`config.mk`:
```
export PLATFORM = asap7
export DESIGN_NAME = wrr_scheduler
export DESIGN_NICKNAME = d
export VERILOG_FILES = /design/src/rtl/wrr_scheduler.sv
export SDC_FILE = /design/constraint.sdc
export NUM_CORES = 1
export LEC_CHECK = 0
export ABC_AREA = 1
export ABC_CLOCK_PERIOD_IN_PS = 275
export BUFFER_PORTS_ARGS = -buffer_cell BUFx2_ASAP7_75t_R
export CORE_ASPECT_RATIO = 1.25
export CORE_MARGIN = 1.2
export CORE_UTILIZATION = 54
export CORNER = BC
export CTS_BUF_LIST = BUFx4_ASAP7_75t_R BUFx8_ASAP7_75t_R
export CTS_CLUSTER_SIZE = 20
export DETAILED_ROUTE_END_ITERATION = 6
export PLACE_DENSITY_LB_ADDON = 0.15
export SLEW_MARGIN = 20
export SYNTH_ARGS = -nofsm -noshare
export SYNTH_HDL_FRONTEND = slang
export SYNTH_SLANG_ARGS = --single-unit
```
`constraint.sdc`:
```
# times in ps, capacitances in fF
create_clock -name clk -period 275 [get_ports clk]
set_input_delay 13.75 -clock clk [delete_from_list [all_inputs] [get_ports clk]]
set_output_delay 13.75 -clock clk [all_outputs]
set_load 2 [all_outputs]
```
`src/rtl/wrr_scheduler.sv`:
```
// Weighted round-robin scheduler: moves words from 4 show-ahead input FIFOs to
// their paired output FIFOs, granting each queue up to weight consecutive pops.
module wrr_scheduler #(
    parameter int unsigned FIFO_UNITS = 4,
    parameter int unsigned WORD_SIZE  = 10,
    parameter int unsigned WEIGHT_W   = 3
) (
    input  logic                           clk,
    input  logic                           reset,
    input  logic                           enable,
    input  logic [FIFO_UNITS*WEIGHT_W-1:0]  weights,
    input  logic [FIFO_UNITS-1:0]           in_empty,
    input  logic [FIFO_UNITS-1:0]           out_almost_full,
    input  logic [FIFO_UNITS*WORD_SIZE-1:0] in_data,
    output logic [FIFO_UNITS-1:0]           pop,
    output logic [FIFO_UNITS-1:0]           push,
    output logic [WORD_SIZE-1:0]            data_out,
    output logic [1:0]                      grant_idx,
    output logic                            busy
);

    localparam int unsigned IDX_W = 2;

    typedef enum logic [1:0] {
        S_IDLE  = 2'd0,
        S_ARB   = 2'd1,
        S_BURST = 2'd2
    } state_e;

    state_e                  state_q, state_d;
    logic [IDX_W-1:0]        rr_ptr_q, rr_ptr_d;
    logic [IDX_W-1:0]        grant_q, grant_d;
    logic [WEIGHT_W-1:0]     credit_q, credit_d;
    logic [FIFO_UNITS-1:0]   push_q, push_d;
    logic [WORD_SIZE-1:0]    data_q, data_d;

    logic [WEIGHT_W-1:0]     weight_a [FIFO_UNITS];
    logic [WORD_SIZE-1:0]    word_a   [FIFO_UNITS];
    logic [FIFO_UNITS-1:0]   eligible;
    logic                    found;
    logic [IDX_W-1:0]        pick;
    logic [IDX_W-1:0]        cand;
    logic                    pop_fire;

    // Unpack the flat weight and data buses and form per-queue eligibility
    always_comb begin
        for (int i = 0; i < FIFO_UNITS; i++) begin
            weight_a[i] = weights[i*WEIGHT_W +: WEIGHT_W];
            word_a[i]   = in_data[i*WORD_SIZE +: WORD_SIZE];
            eligible[i] = ~in_empty[i] & ~out_almost_full[i] & (weight_a[i] != '0);
        end
    end

    // First eligible queue at or after rr_ptr, wrapping modulo 4
    always_comb begin
        found = 1'b0;
        pick  = '0;
        cand  = '0;
        for (int k = 0; k < FIFO_UNITS; k++) begin
            cand = rr_ptr_q + IDX_W'(k);
            if (!found && eligible[cand]) begin
                found = 1'b1;
                pick  = cand;
            end
        end
    end

    // Pop is combinational so out_almost_full and in_empty act in the pop cycle
    always_comb begin
        pop      = '0;
        pop_fire = (state_q == S_BURST) & enable & (credit_q != '0) & eligible[grant_q];
        if (pop_fire) begin
            pop[grant_q] = 1'b1;
        end
    end

    always_comb begin
        state_d  = state_q;
        rr_ptr_d = rr_ptr_q;
        grant_d  = grant_q;
        credit_d = credit_q;
        push_d   = '0;
        data_d   = data_q;

        if (pop_fire) begin
            push_d = pop;
            data_d = word_a[grant_q];
        end

        case (state_q)
            S_IDLE: begin
                if (enable) begin
                    state_d = S_ARB;
                end
            end
            S_ARB: begin
                if (!enable) begin
                    state_d = S_IDLE;
                end else if (found) begin
                    grant_d  = pick;
                    credit_d = weight_a[pick];
                    state_d  = S_BURST;
                end
            end
            S_BURST: begin
                if (!enable) begin
                    state_d  = S_IDLE;
                    rr_ptr_d = grant_q + IDX_W'(1);
                end else if (pop_fire) begin
                    credit_d = credit_q - WEIGHT_W'(1);
                    if (credit_q == WEIGHT_W'(1)) begin
                        state_d  = S_ARB;
                        rr_ptr_d = grant_q + IDX_W'(1);
                    end
                end else begin
                    // Stalled burst forfeits its remaining credit
                    state_d  = S_ARB;
                    rr_ptr_d = grant_q + IDX_W'(1);
                end
            end
            default: begin
                state_d = S_IDLE;
            end
        endcase
    end

    always_ff @(posedge clk or posedge reset) begin
        if (reset) begin
            state_q  <= S_IDLE;
            rr_ptr_q <= '0;
            grant_q  <= '0;
            credit_q <= '0;
            push_q   <= '0;
            data_q   <= '0;
        end else begin
            state_q  <= state_d;
            rr_ptr_q <= rr_ptr_d;
            grant_q  <= grant_d;
            credit_q <= credit_d;
            push_q   <= push_d;
            data_q   <= data_d;
        end
    end

    assign push      = push_q;
    assign data_out  = data_q;
    assign grant_idx = grant_q;
    assign busy      = (state_q != S_IDLE) | (|push_q);

endmodule
```
==> metrics.cfg, run 1 <==
[run]
maxCapViolations = 0

[die]
die_x_um = 9.38
die_height_um = 11.1
dieArea_um2 = 104
start_util_pct = 56.8
rows = 31
design.portCount = 84
coreArea_um2 = 57.9

[power]
internal_power_w = 0.000558
switching_power_w = 0.000664
power.share.switching_pct = 54.3
irDropWorstVdd_mv = 5.47
p_leak_nw = 20.8
seq_power_share_pct = 18.4
cellPowerDensity_mw_per_mm2 = 29100
pwr-share-clk_pct = 5.9
power_frac_comb_pct = 75.8

[global_route]
grt_max_degree = 24
overflow = 0
grtUsageTotal_pct = 8.83
grt_pass1_vias = 2595
grt_pass1_wl_mm = 1.20

[sta]
finalSetupTns_ps = 0
maxSlewHeadroom_pct = 53.1
max_freq_ghz = 3.77
rsz0062_at_grt = no
setup_ws_ps = 10.0
whs_ps = 1.55
final.setup_skew_ps = 2.84
hold_viol = 0
period_share_pct = 96.3
period_needed_ps = 265
worstMarginPinSlew_ps = 150
setup_viol = 0
slew_viol_final = 0

[synth]
synth_cell_type_count = 28
yosysWarnings = 1
syn_inst = 268
ys_seq_area_share_pct = 26.5
avgSynthCellArea_um2 = 0.123
netlist_area_um2 = 32.8
ys_ff_latch = 23

[clocking]
post_cts.repair.setup_buffers = 0
root_buffer = BUFx4
clockBufferDepth = 2
clkTransAtPathRegs_ps = 22
cts-htree-levels = 1
cts_buffers = 3
cts_tree = done
cts.sinks = 23
insertion_delay_ps = 41

[detailed_routing]
viasPerCell = 6.45
ant_nets = 0
drt_pass1_iterations = 2
route.m4.wl_um = 76
drt-m2-wl_um = 272
drc = 0
wl_m3_um = 379
vias = 2825
wl_per_cell_um = 1.77
drt_iter0_markers = 38
wl_um = 777

[finish]
fill_cells = 321
antenna_cells = 0
drive_gt1_share_pct = 32.4
design_area_um2 = 42.0
layout.nets = 440
syn_to_final_growth_pct = 27.7

[critical_path]
criticalPathCategory = register to output pin
worstSetupEndpointType = output pin
start_kind = register
critPathRequiredTime_ps = 261
cp.arrival_ps = 251
cp_max_fo = 14

[placement]
place_hpwl_um = 666
portBuffers = 83
place_congestion = 0.573
post-place-ws_ps = 22.1
dpl_cell_area_um2 = 41.5

[worst_hold_path]
hp-class = primary input to register

[status]
run_status = completed

[power groups by stage]
stage | sequential (W) | clock, W | combinational [W]
after global routing | 0.000228 | 0.0000749 | 0.000969
after global placement | 0.000227 | 0 | 0.000919
after floorplan | 0.000211 | 0 | 0.000811
final | 0.000225 | 0.0000716 | 0.000926
after CTS | 0.000225 | 0.0000715 | 0.000927
after detailed placement | 0.000228 | 0 | 0.000925
[per-stage QoR]
stage,cells,util (%),total power (W)
floorplan,290,-,0.00102
global placement,433,71.7,0.00115
detailed placement,433,71.7,0.00115
CTS,438,72.5,0.00122
global route,438,72.5,0.00127
finish,438,72.5,0.00122
[final timing paths]
| kind | from | to | slack, ps | depth (start not counted) |
|---|---|---|---|---|
| max in group asynchronous | reset | data_out[0] | 243 | 2 |
| max reg2reg | rr_ptr_q[0] | credit_q[1] | 18 | 10 |
| min reg2reg | data_out[4] | data_out[4] | 48 | 2 |
| min | weights[8] | credit_q[2] | 2 | 5 |
| max | grant_idx[1] | pop[0] | 10 | 8 |
| min in group asynchronous | reset | data_out[6] | 3 | 2 |
[repair_timing]
item / CTS / global route
endpoints found under the setup margin: 0 / 4
hold buffers: 1 / 0
resized for setup: 0 / 1
endpoints found under the hold margin: 1 / 0
[worst max-delay path, stage by stage (launching register included)]
cell and delay [ps]:
DFFASRHQNx1 62, INVx2 13, NOR2x1 11, OA21x2 16
OR4x1 24, NOR2x1 15, BUFx3 25, AND3x1 25
BUFx2 18
[cell usage in the layout (no fill, tap or decap), drive strengths merged, types with 10 or more instances in the layout]
cell type / n
AND3: 20
AO21: 13
AO22: 11
AO221: 10
AOI21: 25
BUF: 95
DFFASRHQN: 23
INV: 43
NAND2: 24
NOR2: 34
OAI21: 28
TIEHI: 23
[cells by family after synthesis]
family	synth area share (%)
buf+inv	8.97
simple gates	29.7
xor+xnor	1.02
compound gates	33.6
flops	26.5
other cells	0.133
[per-layer routing]
layer | vias to the layer above | part of all wire [%] | global-route usage, %
M7 | - | 0 | 0
M6 | 0 | 0 | 0
M5 | 0 | 6.3 | 3.73
M4 | 37 | 9.8 | 2.07
M3 | 177 | 49 | 18.7
M2 | 1505 | 35 | 18.4
M1 | 1106 | - | -
[cells in the mapped netlist]
cell type	count	area (um^2)
INVx1	37	1.62
NOR2x1	28	2.45
OAI21x1	28	3.27
AOI21x1	25	2.92
DFFASRHQNx1	23	8.72
NAND2x1	21	1.84
AND3x1	20	1.75
AO21x1	13	1.14
AO22x1	11	1.44
AO221x1	10	1.46
BUFx2	7	0.510
NAND3x1	7	1.12
OA21x2	7	0.714
NOR2x2	6	0.875
NOR3x1	5	0.802
AND2x2	3	0.262
BUFx6f	3	0.437
NAND2x2	3	0.437
INVx2	2	0.117
AO32x1	1	0.117
INVx3	1	0.0729
INVx4	1	0.0875
INVx5	1	0.102
OR4x1	1	0.102
OR5x1	1	0.117
TIEHIx1	1	0.0437
XNOR2x1	1	0.175
XOR2x2	1	0.160
[flip-flops by register name, summed over array words and instances (netlist names)]
name / flops
grant_idx: 2
rr_ptr_q: 2
push: 4
data_out: 10
credit_q: 3
state_q: 2
[area by class of cell]
class / instances / area [um^2] / area share, %
inverter: 42 / 2.01 / 4.80
clock inverter: 1 / 0.0875 / 0.208
tap: 62 / 1.81 / 4.31
multi-input combinational: 192 / 21.1 / 50.4
clock buffer: 3 / 0.306 / 0.730
sequential: 23 / 8.72 / 20.8
tie: 23 / 1.01 / 2.40
timing repair buffer: 92 / 6.88 / 16.4
Note: power is estimated with default switching activity, not from simulation.
==> inputs of run 2 (changes only) <==
--- a/config.mk
+++ b/config.mk
@@ -6,7 +6,7 @@
 export NUM_CORES = 1
 export LEC_CHECK = 0
 export ABC_AREA = 1
-export ABC_CLOCK_PERIOD_IN_PS = 275
+export ABC_CLOCK_PERIOD_IN_PS = 270
 export BUFFER_PORTS_ARGS = -buffer_cell BUFx2_ASAP7_75t_R
 export CORE_ASPECT_RATIO = 1.25
 export CORE_MARGIN = 1.2
==> constraint.sdc (replaced) <==
# times in ps, capacitances in fF
create_clock -name clk -period 270 [get_ports clk]
set_input_delay 13.5 -clock clk [delete_from_list [all_inputs] [get_ports clk]]
set_output_delay 13.5 -clock clk [all_outputs]
set_load 2 [all_outputs]
==> run 2 against run 1 <==
Net effect:
- sequential cell count did not move
- clock-buffer cell count did not move
- clock power down 4.2%
- power rose by 1.7%
- sequential power grew 2%
- first-iteration DRC count rose by 61%
- clock skew down 0.82 ps
- global-route usage rose by 0.63 points
- die area is the same
- cell count up 0.23%
- critical path type unchanged
- largest power group unchanged
==> metrics.cfg, run 2 (same netlist as run 1, synthesis figures left out) <==
[status]
run_status = completed

[finish]
layout.nets = 441
syn_to_final_growth_pct = 27.7
final_common_cell = BUFx2
largest_register_ff_count = 10
fill_cells = 340
antenna_cells = 0
final_cell_mix = BUFx2 (84), INVx1 (36), NOR2x1 (28), OAI21x1 (28), AOI21x1 (25)
drive_gt1_share_pct = 32.6

[run]
maxCapViolations = 0

[sta]
worstMarginPinSlew_ps = 146
rsz0062_at_grt = no
period_share_pct = 96.6
period_needed_ps = 261
setup_ws_ps = 9.30
finalSetupTns_ps = 0
whs_ps = 2.83
max_freq_ghz = 3.84
hold_viol = 0
setup_viol = 0
slew_viol_final = 0
maxSlewHeadroom_pct = 54.3
final.setup_skew_ps = 2.03

[critical_path]
endpoint = pop[0]
worstSetupEndpointType = output pin
reg2reg_depth = 12
rr_startpoint = rr_ptr_q[0]
r2r_end = credit_q[0]
cp.arrival_ps = 247
cpMostUsedCell = NOR2x1
start_kind = register
critPathRequiredTime_ps = 257
criticalPathCategory = register to output pin
crit_path_start = state_q[0]
cp_max_fo = 14
crit_chain = INVx1 > NOR2x1 > INVx2 > OR4x1 > NOR2x1 > BUFx3 > AND3x1 > BUFx2
cpMaxStageDelayCell = DFFASRHQNx1
rrSetupSlack_ps = 11
slowest_delay_ps = 49

[power]
irDropWorstVdd_mv = 5.48
seq_power_share_pct = 18.4
pwr-share-clk_pct = 5.5
power.share.switching_pct = 54.3
internal_power_w = 0.000568
power_frac_comb_pct = 76.1
switching_power_w = 0.000675
cellPowerDensity_mw_per_mm2 = 29600
p_leak_nw = 20.8

[die]
dieArea_um2 = 104
coreArea_um2 = 57.9
die_x_um = 9.38
rows = 31
die_height_um = 11.1
start_util_pct = 56.8
design.portCount = 84

[detailed_routing]
drc = 0
route.m4.wl_um = 77
vias = 2862
drt-m2-wl_um = 268
wl_m3_um = 404
viasPerCell = 6.52
drt_pass1_iterations = 4
drt_iter0_markers = 61
wl_um = 798
wl_per_cell_um = 1.82
ant_nets = 0

[clocking]
cts_buffers = 3
cts_tree = done
insertion_delay_ps = 40
clockBufferDepth = 2
clkTransAtPathRegs_ps = 19
root_buffer = BUFx4
cts-htree-levels = 1
cts.sinks = 23

[placement]
place_hpwl_um = 683
place_congestion = 0.596
post-place-ws_ps = 15.6
portBuffers = 83

[global_route]
grt_max_degree = 24
grtUsageTotal_pct = 9.46
grt_pass1_vias = 2762
grt_pass1_wl_mm = 1.27
overflow = 0

[worst_hold_path]
hp-class = primary input to register

-- run 2: changes by cell type in the layout (fill, tap and decap cells not counted) --
cell / delta
BUFx3: +2
BUFx6f: -1
INVx2: +1
INVx4: -1
-- run 2: critical path: cells and delay by family (launching register included) --
family                 cells  cell delay [ps]
buffers and inverters      4               72
DFF                        1               49
and+or+nand+nor            4               83
-- run 2: cell type report --
cell class	count	area (um^2)	share of cell area (%)
clock buffer	3	0.306	0.730
clock inverter	1	0.0583	0.139
inverter	42	2.01	4.80
multi-input combinational	192	21.1	50.4
sequential	23	8.72	20.8
tap	62	1.81	4.31
tie	23	1.01	2.40
timing repair buffer	93	6.91	16.5
-- run 2: power groups by stage --
stage | registers, W | clock network [W] | logic (W)
after CTS | 0.000230 | 0.0000696 | 0.000937
final | 0.000229 | 0.0000686 | 0.000946
after floorplan | 0.000215 | 0 | 0.000826
after global placement | 0.000233 | 0 | 0.000926
after global routing | 0.000232 | 0.0000723 | 0.000990
after detailed placement | 0.000233 | 0 | 0.000936
-- run 2: layer usage --
| layer | up-vias | share of wire (%) | GRT usage [%] |
|---|---|---|---|
| M7 | - | 0 | 0 |
| M6 | 0 | 0 | 0 |
| M5 | 0 | 6.0 | 3.65 |
| M4 | 37 | 9.6 | 1.72 |
| M3 | 206 | 51 | 20.6 |
| M2 | 1511 | 34 | 19.8 |
| M1 | 1108 | - | - |
-- run 2: worst min path at each step --
stage,end,cells past startpoint,startpoint,slack [ps]
6_report,credit_q[2],5,weights[8],3
5_1_grt,credit_q[1],5,weights[1],3
4_1_cts,credit_q[0],5,weights[0],3
3_5_place_dp,state_q[0],2,enable,36
3_3_place_gp,state_q[0],2,enable,36
2_1_floorplan,state_q[0],1,enable,20
-- run 2: metrics by stage --
stage	cell area [um^2]	util (%)	total power, W	instances
floorplan	33.8	-	0.00104	290
finish	42.0	72.5	0.00124	439
detailed placement	41.3	71.4	0.00117	432
CTS	41.8	72.2	0.00124	437
global placement	41.3	71.4	0.00116	432
global route	42.0	72.5	0.00129	439
-- run 2: repair_timing --
item | in CTS | in global routing
hold buffers | 1 | 0
setup endpoints to repair | 0 | 4
hold endpoints to repair | 1 | 0
resized for setup | 0 | 1
setup buffers | 0 | 2
==> inputs of run 3 (changes only) <==
--- a/config.mk
+++ b/config.mk
@@ -5,12 +5,11 @@
 export SDC_FILE = /design/constraint.sdc
 export NUM_CORES = 1
 export LEC_CHECK = 0
-export ABC_AREA = 1
 export ABC_CLOCK_PERIOD_IN_PS = 270
 export BUFFER_PORTS_ARGS = -buffer_cell BUFx2_ASAP7_75t_R
 export CORE_ASPECT_RATIO = 1.25
 export CORE_MARGIN = 1.2
-export CORE_UTILIZATION = 54
+export CORE_UTILIZATION = 51
 export CORNER = BC
 export CTS_BUF_LIST = BUFx4_ASAP7_75t_R BUFx8_ASAP7_75t_R
 export CTS_CLUSTER_SIZE = 20
==> run 3 against run 2 <==
Net effect:
- largest cell class unchanged
- cell count down 9.8%
- register-to-register slack better by 34 ps
- sequential cell count unchanged
- first-iteration DRC count up 3.3%
- combinational power down 60%
- hold slack better by 2.6 ps
- largest power group unchanged
- critical endpoint unchanged
==> metrics.cfg, run 3 <==
[status]
run_status = completed

[detailed_routing]
drt_pass1_iterations = 3
viasPerCell = 5.95
wl_um = 610
wl_per_cell_um = 1.54
vias = 2356
drt_iter0_markers = 63
wl_m3_um = 295
route.m4.wl_um = 81
drc = 0
drt-m2-wl_um = 208
ant_nets = 0
top_layer_used = M5

[clocking]
clkTransAtPathRegs_ps = 18
cts_tree = done
root_buffer = BUFx4
cts.sinks = 23
clockBufferDepth = 2
insertion_delay_ps = 39
cts_buffers = 3
cts-htree-levels = 1

[sta]
period_needed_ps = 257
finalSetupTns_ps = 0
period_share_pct = 95.3
worstMarginPinSlew_ps = 139
rsz0062_at_grt = no
final.setup_skew_ps = 2.06
setup_viol = 0
slew_viol_final = 0
max_freq_ghz = 3.89
maxSlewHeadroom_pct = 56.6
whs_ps = 5.47
hold_viol = 0

[critical_path]
rr_startpoint = rr_ptr_q[1]
reg2reg_depth = 7
cpMaxStageDelayCell = DFFASRHQNx1
crit_chain = BUFx3 > NOR3x1 > AO32x1 > AND4x1 > OAI21x1 > INVx2 > AND3x1 > BUFx2
criticalPathCategory = register to output pin
worstSetupEndpointType = output pin
critPathRequiredTime_ps = 257
slowest_delay_ps = 53
cp.arrival_ps = 244
r2r_end = credit_q[2]
cp_max_fo = 9
rrSetupSlack_ps = 46
start_kind = register

[finish]
seq_area_um2 = 8.72
syn_to_final_growth_pct = 35.7
fill_cells = 298
final_cell_mix = BUFx2 (84), INVx1 (48), NAND2x1 (30)
antenna_cells = 0
multi_input_area_um2 = 14.7
final_common_cell = BUFx2
largest_register_ff_count = 10
drive_gt1_share_pct = 43.8
layout.nets = 402

[synth]
synth-xor-area-share_pct = 0.605
synth_flop_cell = DFFASRHQNx1
async_flop_share_pct = 100
synth-simple-area-share_pct = 26.2
synth_compound_area_share_pct = 28.7
synth_common_cells = INVx1 (49), NAND2x1 (30), DFFASRHQNx1 (23), OA211x2 (21), OA21x2 (14)
yosys.area_share.adder_pct = 0
syn_inst = 226
netlist_area_um2 = 26.5
synth_comb_area_leader = compound AO/OA/AOI/OAI gates
ys_seq_area_share_pct = 32.9
yosys.cell_count.top_type = INVx1
synth_top_area_cell = DFFASRHQNx1
yosys-top-cells-area = DFFASRHQNx1 (33%), NAND2x1 (9.9%), OA211x2 (9.2%)
ys_ff_latch = 23
yosysWarnings = 1
synth_cell_type_count = 30
synth.top_cell.area_share_pct = 32.9
avgSynthCellArea_um2 = 0.117

[die]
coreArea_um2 = 49.9
rows = 29
start_util_pct = 53.1
design.portCount = 84
die_x_um = 8.85
dieArea_um2 = 92.6
die_height_um = 10.5

[power]
p_leak_nw = 19.5
irDropWorstVdd_mv = 3.50
cellPowerDensity_mw_per_mm2 = 19000

[run]
maxCapViolations = 0

[global_route]
overflow = 0
grtUsageTotal_pct = 8.17
grt_pass1_vias = 2254
grt_max_degree = 45
grt_pass1_wl_um = 994

[placement]
place_hpwl_um = 509
place_congestion = 0.550
portBuffers = 83

[worst_hold_path]
hp-class = primary input to async pin

==> run 3: cells by family (layout without fill, tap and decap cells) <==
kind of cell | count (synthesis) | in the layout
compound gates | 67 | 67
other cells | 1 | 23
xor+xnor | 1 | 1
buf+inv | 60 | 150
simple gates | 74 | 74
flops | 23 | 23
==> run 3: metal layers <==
layer,vias to the layer above,GRT usage (%)
M1,970,-
M2,1206,15.8
M3,154,16.8
M4,26,4.05
M5,0,3.14
M6,0,0
M7,-,0
==> run 3: worst max-delay path by stage <==
stage                      start          end  slack (ps)
CTS                 grant_idx[1]       pop[0]         0.7
finish              grant_idx[1]       pop[0]          13
global route        grant_idx[1]       pop[0]           5
detailed placement    state_q[1]       pop[0]          42
floorplan           grant_idx[1]  data_out[0]          58
global placement      state_q[1]       pop[1]          47
==> run 3: area by class of cell <==
cell class / count / share of cell area, %
Tap cell: 58 / 4.70
Timing Repair Buffer: 97 / 20.2
Tie cell: 23 / 2.80
Multi-Input combinational cell: 142 / 40.9
Inverter: 49 / 6.00
Clock buffer: 4 / 1.13
Sequential cell: 23 / 24.2
==> run 3: critical path: cells and delay by family, from the launching register on <==
kind | cells | cell delay, ps
simple gates | 3 | 55
flops | 1 | 53
buf+inv | 3 | 53
compound gates | 2 | 41
==> run 3: power by group <==
| part | total [W] | leakage [nW] | switching, W | internal [W] |
|---|---|---|---|---|
| Clock | 0.0000732 | 0.304 | 0.0000377 | 0.0000355 |
| Sequential | 0.000226 | 2.71 | 0.0000463 | 0.000180 |
| Combinational | 0.000383 | 16.5 | 0.000184 | 0.000199 |
| Total | 0.000683 | 19.5 | 0.000268 | 0.000415 |
==> run 3: repair_timing <==
action / CTS / global route
pin swaps: 0 / 1
endpoints found under the setup margin: 3 / 3
hold buffers: 1 / 0
setup buffers: 1 / 8
hold endpoints to repair: 1 / 0
resized for setup: 0 / 1
==> run 3: per-stage QoR <==
stage	cell area [um^2]	utilization (%)	total power, W	instances	worst slack (ps)
2_1_floorplan	27.5	-	0.000528	248	58.0
3_3_place_gp	34.7	69.5	0.000597	382	47.1
3_5_place_dp	34.7	69.5	0.000600	382	42.2
4_1_cts	35.3	70.7	0.000672	388	0.734
5_1_grt	36.0	72.1	0.000708	396	4.76
6_report	36.0	72.1	0.000683	396	12.6
